$ cat src/rtl/bt_tx_arbiter.sv
// Three-requester byte arbiter feeding a UART transmitter through a LOAD/STROBE/WAIT handshake.
// Define BT_TX_ARB_FIXED_PRIO_EN for fixed priority (req[0] highest); round-robin otherwise.
module bt_tx_arbiter #(
    parameter int unsigned GUARD = 2
) (
    input  logic       clk,
    input  logic       rst,
    input  logic [2:0] req,
    input  logic [7:0] data0,
    input  logic [7:0] data1,
    input  logic [7:0] data2,
    input  logic       txrdy,
    output logic [2:0] gnt,
    output logic [7:0] data_tx,
    output logic       wen
);

    typedef enum logic [1:0] {
        IDLE,
        LOAD,
        STROBE,
        WAIT
    } state_t;

    state_t     state_q, state_d;
    logic [2:0] gnt_q, gnt_d;
    logic       wen_q, wen_d;
    logic [7:0] data_q, data_d;
    logic [3:0] cnt_q, cnt_d;
    logic [1:0] win_idx;
    logic [7:0] win_data;

`ifdef BT_TX_ARB_FIXED_PRIO_EN
    always_comb begin
        if (req[0])      win_idx = 2'd0;
        else if (req[1]) win_idx = 2'd1;
        else             win_idx = 2'd2;
    end
`else
    logic [1:0] last_q, last_d;

    // Search starts just after the previous winner and wraps 2 -> 0.
    always_comb begin
        case (last_q)
            2'd0:    win_idx = req[1] ? 2'd1 : (req[2] ? 2'd2 : 2'd0);
            2'd1:    win_idx = req[2] ? 2'd2 : (req[0] ? 2'd0 : 2'd1);
            default: win_idx = req[0] ? 2'd0 : (req[1] ? 2'd1 : 2'd2);
        endcase
    end
`endif

    always_comb begin
        case (win_idx)
            2'd0:    win_data = data0;
            2'd1:    win_data = data1;
            default: win_data = data2;
        endcase
    end

    // NOTE: every always_comb output gets a default first, so no path can infer a latch.
    always_comb begin
        state_d = state_q;
        gnt_d   = 3'b000;
        wen_d   = 1'b1;
        data_d  = data_q;
        cnt_d   = cnt_q;
`ifndef BT_TX_ARB_FIXED_PRIO_EN
        last_d  = last_q;
`endif
        case (state_q)
            IDLE: begin
                if ((|req) && txrdy) begin
                    state_d = LOAD;
                    gnt_d   = 3'b001 << win_idx;
                    data_d  = win_data;
`ifndef BT_TX_ARB_FIXED_PRIO_EN
                    last_d  = win_idx;
`endif
                end
            end
            LOAD: begin
                state_d = STROBE;
                wen_d   = 1'b0;
            end
            STROBE: begin
                state_d = WAIT;
                cnt_d   = GUARD[3:0];
            end
            WAIT: begin
                if (cnt_q == 4'd0) begin
                    if (txrdy) state_d = IDLE;
                end else begin
                    cnt_d = cnt_q - 4'd1;
                end
            end
        endcase
    end

    // NOTE: state registers use non-blocking assignments so all flops update together on the edge.
    always_ff @(posedge clk or posedge rst) begin
        if (rst) begin
            state_q <= IDLE;
            gnt_q   <= 3'b000;
            wen_q   <= 1'b1;
            data_q  <= 8'h00;
            cnt_q   <= 4'd0;
`ifndef BT_TX_ARB_FIXED_PRIO_EN
            last_q  <= 2'd2;
`endif
        end else begin
            state_q <= state_d;
            gnt_q   <= gnt_d;
            wen_q   <= wen_d;
            data_q  <= data_d;
            cnt_q   <= cnt_d;
`ifndef BT_TX_ARB_FIXED_PRIO_EN
            last_q  <= last_d;
`endif
        end
    end

    assign gnt     = gnt_q;
    assign wen     = wen_q;
    assign data_tx = data_q;

endmodule

$ cat config.mk
export PLATFORM = asap7
export DESIGN_NAME = bt_tx_arbiter
export DESIGN_NICKNAME = d
export VERILOG_FILES = /design/src/rtl/bt_tx_arbiter.sv
export SDC_FILE = /design/constraint.sdc
export NUM_CORES = 1
export LEC_CHECK = 0
export BUFFER_PORTS_ARGS = -buffer_cell BUFx2_ASAP7_75t_R
export CAP_MARGIN = 20
export CORE_MARGIN = 1
export CORE_UTILIZATION = 45
export CORNER = BC
export DETAILED_ROUTE_END_ITERATION = 6
export GPL_TIMING_DRIVEN = 0
export PLACE_DENSITY = 0.76
export SYNTH_ARGS = -nofsm -noshare
export SYNTH_HDL_FRONTEND = slang
export SYNTH_SLANG_ARGS = --single-unit
$ cat constraint.sdc
# times in ps, capacitances in fF
create_clock -name clk -period 160 [get_ports clk]
set_input_delay 32 -clock clk [delete_from_list [all_inputs] [get_ports clk]]
set_output_delay 32 -clock clk [all_outputs]
set_load 0.5 [all_outputs]
# After elaboration in Yosys (flattened, before gate mapping)
# Index checks and enable logic that the tools add are counted.
[classes]
addsub = 1
n_eq_ne = 9
n_shift = 1
muxes = 17
reduce_logical = 10
[ops]
columns = ["operator", "n"]
rows = [
  ["2-to-1 mux 2 bit", 8],
  ["one-hot mux 8 bit (2 select lines)", 1],
  ["inequality test 2 bit, second input constant", 4],
  ["one-hot mux 2 bit (4 select lines)", 1],
  ["one-hot mux 4 bit (2 select lines)", 1],
  ["== test 2 x 1 -> 1 bit, second input constant", 3],
  ["zero test 2 bit", 3],
  ["2-to-1 mux 3 bit", 2],
  ["== test 2 bit, second input constant", 2],
  ["zero test 4 bit", 1],
  ["2-to-1 mux 4 bit", 1],
  ["one-hot mux 2 bit (2 select lines)", 1],
  ["AND reduction 2 bit", 2],
  ["subtractor 4 x 1 -> 4 bit, second input constant", 1],
  ["AND reduction 3 bit", 1],
  ["OR reduction 3 bit", 1],
  ["left shift 1 x 2 -> 3 bit, first input constant", 1],
  ["2-to-1 mux 1 bit", 2],
  ["nonzero test 2 bit", 1],
  ["logical AND 1 bit", 1],
]
[word_totals]
reg_bits = 20
inputBits = 30
out_inout_bits = 12
elab_cells = 44

# Logic depth before layout (Yosys ltp)
# Gate-level depths: netlist of the first run.
[depth]
ltp_word = 6
ltp_mapped = 6
depth_no_buf = 4

# Worst setup path before layout of the first run
# OpenSTA, ideal clock, no wires.
[synth_timing]
path_kind = "reg-to-reg"
startpoint = "reg last_q[1]"
endpoint = "reg data_q[0] (netlist: data_tx[0])"
arrival_time_ps = 154.6
required_ps = 154.1
setup_slack_ps = -0.5
stages_incl_launch_ff = 6
period_less_slack_ps = 160.5
path_cell_list = "DFFASRHQNx1 > AND2x2 > AO32x1 > BUFx2 > AO32x1 > AO221x1"
[synth_between]
elab_chain_len = 4
elab_cells_between_ends = 6
cone_classes = "2 x eq/ne; 2 x mux; 2 x reduce/logical"
[synth_rtl]
columns = ["element", "line_no", "source"]
rows = [
  ["from (decl)", "40", "logic [1:0] last_q, last_d;"],
  ["from (signal assigned)", "117", "last_q <= last_d;"],
  ["== test 2 x 1 -> 1 bit or zero test 2 bit (tied branches)", "44", "case (last_q)"],
  ["one-hot mux 2 bit (2 select lines) *", "44", ""],
  ["== test 2 x 1 -> 1 bit or zero test 2 bit (tied branches)", "53", "case (win_idx)"],
  ["one-hot mux 8 bit (2 select lines) *", "53", ""],
  ["to (signal assigned)", "114", "data_q <= data_d;"],
  ["to (decl)", "28", "logic [7:0] data_q, data_d;"],
]
# Every way passes the cells marked *; elsewhere a longest branch is shown, timed or not.
# A chain may end at the register's enable or synchronous reset.

# Final worst setup path of the first run
[layout_timing]
startpoint = "reg last_q[0]"
endpoint = "reg data_q[0] (netlist: data_tx[0])"
# The elaborated chain is that of the path after synthesis.

==> run metrics, run 1 <==
clk buf depth 2; clock power share 0.126; Tmin final 167 ps; flop2flop setup slack -7 ps; Syn Std Cell Area 15.9 sq um; core box area 33.4 sq um; min-delay worst type input pin to flip-flop; Via density 6.03; worst r2r dst data_tx[0]; internal power 0.579 mW; storage element area 7.58 sq um; placer congestion estimate 0.474; DRT M2 WL 107 um; leading area contributor after synthesis DFFASRHQNx1; Rows 21; Filler cells 186; post-synth top area share 0.476; DR top layer M5; depth of the most critical reg-to-reg path 5; Synth Area per Inst 0.142 sq um; most frequent cells in the layout 48 x BUFx2, 23 x INVx1, 20 x DFFASRHQNx1, 20 x TIEHIx1, 13 x AND2x2; crit path max fanout 6; dpl cells 214; Final Hold Violating Endpoints 0; worst endpoint required time 182 ps; Worst-Skew Late Latency 34 ps; Crit. End Element flip-flop; clk_skew 2.91 ps; Synth Register Bits 20; cts bufs inserted 3; first-pass GRT wire length 545 um; CTS tree built; DR WL/cell 1.55 um; Worst Setup SP last_q[0]; critical path class flip-flop to flip-flop; startpoint types flip-flop; post-place setup slack -13.0 ps; Final Max Tran Viols 0; Syn-to-layout area delta 38.6%; commonest non-fill, non-tap cell in the layout BUFx2; Clock transition at path regs 25 ps; Flop pwr share 0.334; WHS 11.3 ps; Max Fclk 5.97 GHz; violated checks negative setup slack; power density cells 40000 nW/um^2; distinct cell type count after synthesis 26; grt total ovfl 0; I/O Buffers 41; remaining antenna violation count 0; share of the yosys chip area belonging to registers 0.476; dpl hpwl 266 um; final setup vio count 8; I/O Pins 42; die area 63.2 sq um; Vias 1356; Initial Util 0.477; ratio of cells with drive above 1 in the final layout 0.464; worst ir drop on vdd 22500 uV; Sink Count 20; Final period util 1.05; CTS root buffer BUFx2; number of global-route vias before repair 1309; Total Wirelength 348 um; MaxCap Viol Count 0; yosys warns 1; outcome finished with violations; H-tree lvl count 1; combinational share of power 0.541; Synth Instances 112; initial drt markers 37; largest cells by area after synthesis DFFASRHQNx1 48%, AO221x1 7.3%, AND2x2 7.1%; switch share 0.345; static leakage 10.7 nW; arrival time worst endpoint 189 ps; Nets 214; multi-input logic area 6.65 sq um; die width 7.95 um; Antenna Cells 0; GR Util All Layers 0.0696; final worst slack -7.37 ps; DRC violations left 0; worst slew pin tran 129 ps; M3 wire len 169 um; DRT Pass-1 Iters 2; WL M4 34 um; die height 7.95 um; Net Switching 0.304 mW; Hold Path Depth 2; critical register-to-register path startpoint last_q[0]; final cell count without fillers 225; pin count of the biggest net entering global routing 21; end point of the critical path data_tx[0]; Relative slew margins 0.597; RSZ-0062 raised after global routing yes
stage by stage:
| step | TNS, ps | instance area, sq um | power [mW] | utilization |
|---|---|---|---|---|
| finish | -43.2 | 22.1 | 0.883 | 0.661 |
| floorplan | 0 | 16.8 | 0.652 | - |
| global placement | -70.8 | 21.0 | 0.738 | 0.629 |
| global route | -65.4 | 22.1 | 0.914 | 0.661 |
| CTS | -29.7 | 21.8 | 0.879 | 0.654 |
| detailed placement | -100 | 21.0 | 0.748 | 0.629 |
power by group through the flow:
stage	sequential [mW]	clock [mW]	combinational, mW
5_1_grt	0.297	0.118	0.499
6_report	0.295	0.111	0.478
3_3_place_gp	0.301	0	0.437
4_1_cts	0.295	0.113	0.472
3_5_place_dp	0.303	0	0.444
2_1_floorplan	0.298	0	0.354
cells by family after synthesis:
| logic type | count (synthesis) | synth area share |
|---|---|---|
| flip-flops | 20 | 0.476 |
| other | 1 | 0.00275 |
| AND/OR/NAND/NOR | 27 | 0.164 |
| buffers and inverters | 31 | 0.107 |
| AO/OA/AOI/OAI | 33 | 0.250 |
synthesized netlist by cell type:
cell type	number
NOR2x1	1
OA21x2	5
OR5x1	1
AND4x1	1
OR2x2	2
NAND3x1	1
DFFASRHQNx1	20
AO32x1	9
BUFx4f	1
NAND2x1	3
AND3x1	2
OAI22x1	1
AND3x4	1
AO21x1	5
OA22x2	1
INVx1	23
AOI21x1	2
AO221x1	8
AND2x2	13
BUFx6f	1
BUFx2	6
TIEHIx1	1
OA211x2	1
OR3x1	1
AOI211x1	1
OR3x2	1
area by class of cell:
type                    instances  share of cell area
plain buffers                   8              0.0344
clock buffers                   4              0.0178
inverters                      23              0.0456
well taps                      42              0.0555
flip-flops and latches         20               0.344
multi-input cells              60               0.301
tie cells                      20              0.0397
repair buffers                 48               0.162
routing by layer:
layer / vias to the layer above / global-route usage
M1: 507 / -
M2: 731 / 0.134
M3: 84 / 0.150
M4: 34 / 0.0232
M5: 0 / 0.0333
M6: 0 / 0
M7: - / 0
state kept, by name, summed over array words and instances, names as in the netlist:
| signal | flops |
|---|---|
| gnt | 3 |
| state_q | 2 |
| last_q | 2 |
| data_tx | 8 |
| cnt_q | 4 |
| wen | 1 |
critical path, stage by stage (launching register included):
cell and delay (ps):
DFFASRHQNx1 52, NAND2x1 13, AO32x1 31, AOI211x1 17, BUFx3 19, AO221x1 21
worst min-delay path by stage:
stage                   from    endpoint  slack, ps
floorplan           data0[0]  data_tx[0]         39
global placement    data0[3]  data_tx[3]         50
detailed placement  data0[3]  data_tx[3]         51
CTS                 data0[3]  data_tx[3]         11
global route        data0[7]  data_tx[7]         10
finish              data0[3]  data_tx[3]         11
repair_timing:
action                     4_1_cts  5_1_grt
hold buffers                     0        0
pin swaps                       11        3
setup endpoints to repair       10       10
cloned                           2        1
setup buffers                    3        1
gates resized for setup          2        3
Power figures use the tool's default switching activity.
==> run 2: changes to the inputs <==
- CORE_ASPECT_RATIO: not set -> 0.5
==> run 2 against run 1 <==
The run still ends with negative setup slack unresolved. Die area up 2.3%. Clock-buffer cell count down 1. Routed wire length down 6.3%. Highest routed layer unchanged.
==> run metrics, run 2 (synthesis results as in run 1) <==
most frequent cells in the layout 46 x BUFx2, 23 x INVx1, 20 x DFFASRHQNx1, 20 x TIEHIx1, 13 x AND2x2; die width 10.4 um; dpl cell area 20.6 sq um; DRT Pass-1 Iters 6; Syn-to-layout area delta 35.0%; clk_skew 3.17 ps; I/O Buffers 41; Worst path max stage delay 51 ps; Clock transition at path regs 26 ps; commonest non-fill, non-tap cell in the layout BUFx2; DR WL/cell 1.55 um; CP max-delay cell DFFASRHQNx1; hold endpoint data_tx[7]; Final Max Tran Viols 0; CTS root buffer BUFx2; worst r2r dst data_tx[1]; static leakage 10.5 nW; DRC violations left 0; Hold Path Depth 2; Vias 1282; cts bufs inserted 3; post-place setup slack -10.6 ps; Nets 211; depth of the most critical reg-to-reg path 5; dpl hpwl 249 um; Filler cells 199; die height 6.21 um; critical register-to-register path startpoint last_q[0]; Final period util 1.02; Via density 6.10; clk buf depth 2; die area 64.6 sq um; Antenna Cells 0; Final Cell Area 21.5 sq um; Worst-Skew Late Latency 35 ps; pin count of the biggest net entering global routing 21; worst-path cell chain OR3x1 > NAND3x1 > BUFx3 > AO32x1 > AO221x1; Final Hold Violating Endpoints 0; Total Wirelength 326 um; crit path max fanout 5; flop2flop setup slack -2 ps; I/O Pins 42; grt total ovfl 0; Crit. End Element flip-flop; GR Util All Layers 0.0645; number of flip-flops under the largest register name 8; worst endpoint required time 183 ps; power density cells 40300 nW/um^2; CTS Hold Bufs 0; outcome finished with violations; final worst slack -2.44 ps; arrival time worst endpoint 185 ps; Sink Count 20; initial drt markers 9; worst slew pin tran 126 ps; H-tree lvl count 1; HP Start data0[7]; MaxCap Viol Count 0; startpoint types flip-flop; remaining antenna violation count 0; Rows 15; delay-heaviest family, CP flip-flops; core box area 33.9 sq um; first-pass GRT wire length 518 um; Max Fclk 6.16 GHz; sum of buffers and inverters on the critical path 1; critical path class flip-flop to flip-flop; CTS tree built; violated checks negative setup slack; number of global-route vias before repair 1236; ratio of cells with drive above 1 in the final layout 0.456; RSZ-0062 raised after global routing yes; min-delay worst type input pin to flip-flop; Tmin final 162 ps; worst ir drop on vdd 6710 uV; Relative slew margins 0.607; placer congestion estimate 0.560; final setup vio count 8; Initial Util 0.470
run 2: cell types whose count changed in the layout (fill, tap and decap cells not counted):
| cell | delta |
|---|---|
| BUFx2 | -2 |
| BUFx3 | -3 |
| BUFx6f | +2 |
| BUFx8 | -1 |
| INVx3 | +1 |
run 2: final cells by class:
class | count | area [sq um] | area share
buffer | 8 | 0.816 | 0.0380
clock buffer | 3 | 0.219 | 0.0102
clock inverter | 1 | 0.0729 | 0.00339
inverter | 23 | 1.01 | 0.0468
multi-input combinational | 60 | 6.65 | 0.309
sequential | 20 | 7.58 | 0.353
tap | 30 | 0.875 | 0.0407
tie | 20 | 0.875 | 0.0407
timing repair buffer | 45 | 3.40 | 0.158
run 2: layer usage:
layer,global-route usage,part of all wire,routed length (um),vias to the layer above
M7,0,0,0,-
M6,0,0,0,0
M5,0.0297,0.083,27,0
M4,0.0311,0.11,35,28
M3,0.128,0.45,147,93
M2,0.130,0.36,116,660
M1,-,-,-,501
run 2: what timing repair did:
item	4_1_cts	5_1_grt
pin swaps	7	6
gates resized for setup	5	2
gates cloned	1	0
setup buffers	2	1
setup endpoints to repair	10	10
endpoints found under the hold margin	0	0
run 2: how the worst max path moves through the flow:
stage,from,to,slack [ps],depth (start not counted)
2_1_floorplan,last_q[1],data_tx[0],2,4
3_3_place_gp,last_q[1],data_tx[5],-11,4
3_5_place_dp,last_q[1],data_tx[5],-11,4
4_1_cts,last_q[0],data_tx[1],-2,5
5_1_grt,last_q[0],data_tx[1],-7,5
6_report,last_q[0],data_tx[1],-2,5
run 2: metrics by stage:
step	total power, mW	setup TNS (ps)	util	hold WS (ps)	std cells
4_1_cts	0.859	-7.87	0.630	9.52	209
2_1_floorplan	0.652	0	-	39.1	131
3_5_place_dp	0.746	-80.0	0.609	50.6	202
3_3_place_gp	0.740	-81.4	0.609	50.4	202
5_1_grt	0.895	-45.2	0.634	8.12	210
6_report	0.866	-11.6	0.634	10.1	210
run 2: report_power, final:
group	switching, mW	internal (mW)	leakage, nW	total (mW)
Combinational	0.215	0.267	8.06	0.483
Sequential	0.0314	0.263	2.24	0.294
Clock	0.0600	0.0290	0.179	0.0890
Total	0.307	0.559	10.5	0.866
==> run 3: changes to the inputs <==
- CORE_UTILIZATION: 45 -> 25
- MAX_ROUTING_LAYER: not set -> M5
- PLACE_DENSITY: 0.76 -> not set
==> run 3 against run 2 <==
The flow still finishes with violations (negative setup slack). Critical path depth did not move. Combinational power rose by 0.8%. First-iteration DRC count rose to 8.0 times the previous value. Hold slack got worse by 2.7 ps. Total power rose by 5.6%. Clock skew fell by 0.96 ps. Flip-flop and latch count did not move. Largest cell class unchanged. Largest power group unchanged.
==> run metrics, run 3 (synthesis results as in run 1) <==
GR Util All Layers 0.0604; DR WL/cell 1.67 um; Net Switching 0.308 mW; number of global-route vias before repair 1338; worst ir drop on vdd 9540 uV; DRT M2 WL 138 um; H-tree lvl count 1; die area 102 sq um; Worst-Skew Late Latency 39 ps; min-delay worst type input pin to flip-flop; HP Start data0[6]; WL M4 18 um; DR top layer M5; final setup vio count 6; switch share 0.337; Relative slew margins 0.596; MaxCap Viol Count 0; clk_skew 2.21 ps; Vias 1297; Final Hold Violating Endpoints 0; WHS 7.33 ps; violated checks negative setup slack; clk buf depth 2; internal power 0.606 mW; initial drt markers 72; first-pass GRT wire length 600 um; startpoint types flip-flop; commonest non-fill, non-tap cell in the layout BUFx2; Crit. End Element flip-flop; core box area 60.7 sq um; dpl hpwl 278 um; arrival time worst endpoint 189 ps; die width 13.3 um; Hold Path Depth 2; clock power share 0.145; final worst slack -1.94 ps; Final period util 1.01; RSZ-0062 raised after global routing yes; flop2flop setup slack -2 ps; placer congestion estimate 0.550; I/O Pins 42; worst r2r dst data_tx[1]; Final Total Pwr 0.914 mW; Via density 5.87; worst endpoint required time 187 ps; Clock transition at path regs 17 ps; die height 7.64 um; Tmin final 162 ps; CTS Hold Bufs 0; Initial Util 0.262; DRT Pass-1 Iters 4; Rows 20; DRC violations left 0; CTS tree built; grt total ovfl 0; cts bufs inserted 3; worst slew pin tran 129 ps; Final Max Tran Viols 0; depth of the most critical reg-to-reg path 5; Total Wirelength 370 um; Syn-to-layout area delta 38.7%; pin count of the biggest net entering global routing 21; most frequent cells in the layout 43 x BUFx2, 23 x INVx1, 20 x DFFASRHQNx1, 20 x TIEHIx1, 13 x AND2x2; static leakage 10.9 nW; ratio of cells with drive above 1 in the final layout 0.459; remaining antenna violation count 0; hold endpoint data_tx[6]; Sink Count 20; critical path class flip-flop to flip-flop; critical register-to-register path startpoint last_q[0]; Antenna Cells 0; CTS root buffer BUFx4; Flop pwr share 0.322; number of flip-flops under the largest register name 8; M3 wire len 180 um; I/O Buffers 41; Max Fclk 6.18 GHz; outcome finished with violations; crit path max fanout 10; combinational share of power 0.533; power density cells 41400 nW/um^2; Nets 212
-- run 3: cell types whose count changed in the layout (fill, tap and decap cells not counted) --
cell    change
BUFx6f      +1
BUFx4f      -1
BUFx4       +3
BUFx8       +1
INVx3       -1
BUFx2       -3
BUFx3       +1
-- run 3: power by group through the flow --
stage / clock network (mW) / logic [mW] / registers [mW]
2_1_floorplan: 0 / 0.354 / 0.298
3_3_place_gp: 0 / 0.443 / 0.301
3_5_place_dp: 0 / 0.446 / 0.303
6_report: 0.133 / 0.487 / 0.294
5_1_grt: 0.139 / 0.510 / 0.298
4_1_cts: 0.135 / 0.482 / 0.295
-- run 3: worst max path at each step --
stage	end	slack (ps)	depth (start not counted)	start
finish	data_tx[1]	-2	5	last_q[0]
global route	data_tx[7]	-5	5	last_q[0]
CTS	data_tx[4]	0.3	5	last_q[0]
detailed placement	data_tx[4]	-14	4	last_q[1]
global placement	data_tx[1]	-13	4	last_q[1]
floorplan	data_tx[0]	2	4	last_q[1]
-- run 3: layout make-up --
type	instances	area (sq um)
buffer	8	0.846
clock buffer	4	0.481
fill	318	38.6
inverter	23	1.01
multi-input combinational	60	6.65
sequential	20	7.58
tap	40	1.17
tie	20	0.875
timing repair buffer	46	3.48
-- run 3: stage by stage --
step                utilization  cells  instance area, sq um  TNS [ps]  setup WS (ps)
global route              0.364    221                  22.1     -30.7          -5.32
global placement          0.345    212                  20.9      -100          -13.2
detailed placement        0.345    212                  20.9      -111          -14.2
floorplan                     -    131                  16.8         0           1.54
CTS                       0.361    220                  21.9         0          0.298
finish                    0.364    221                  22.1     -3.37          -1.94
-- run 3: routing by layer --
layer | vias to the layer above | GRT usage
M7 | - | -
M1 | 503 | -
M5 | 0 | 0.0275
M2 | 701 | 0.0929
M4 | 34 | 0.0128
M3 | 59 | 0.0944
M6 | 0 | -
-- run 3: critical path: stages, from the launching register on --
cell         delay, ps
DFFASRHQNx1         49
NAND2x1             16
AO32x1              23
BUFx3               20
AO32x1              21
AO221x1             20
-- run 3: timing repair --
| item | CTS | global route |
|---|---|---|
| setup endpoints to repair | 10 | 10 |
| resized for setup | 4 | 4 |
| cloned | 1 | 1 |
| setup buffers | 3 | 0 |
| pin swaps | 7 | 6 |
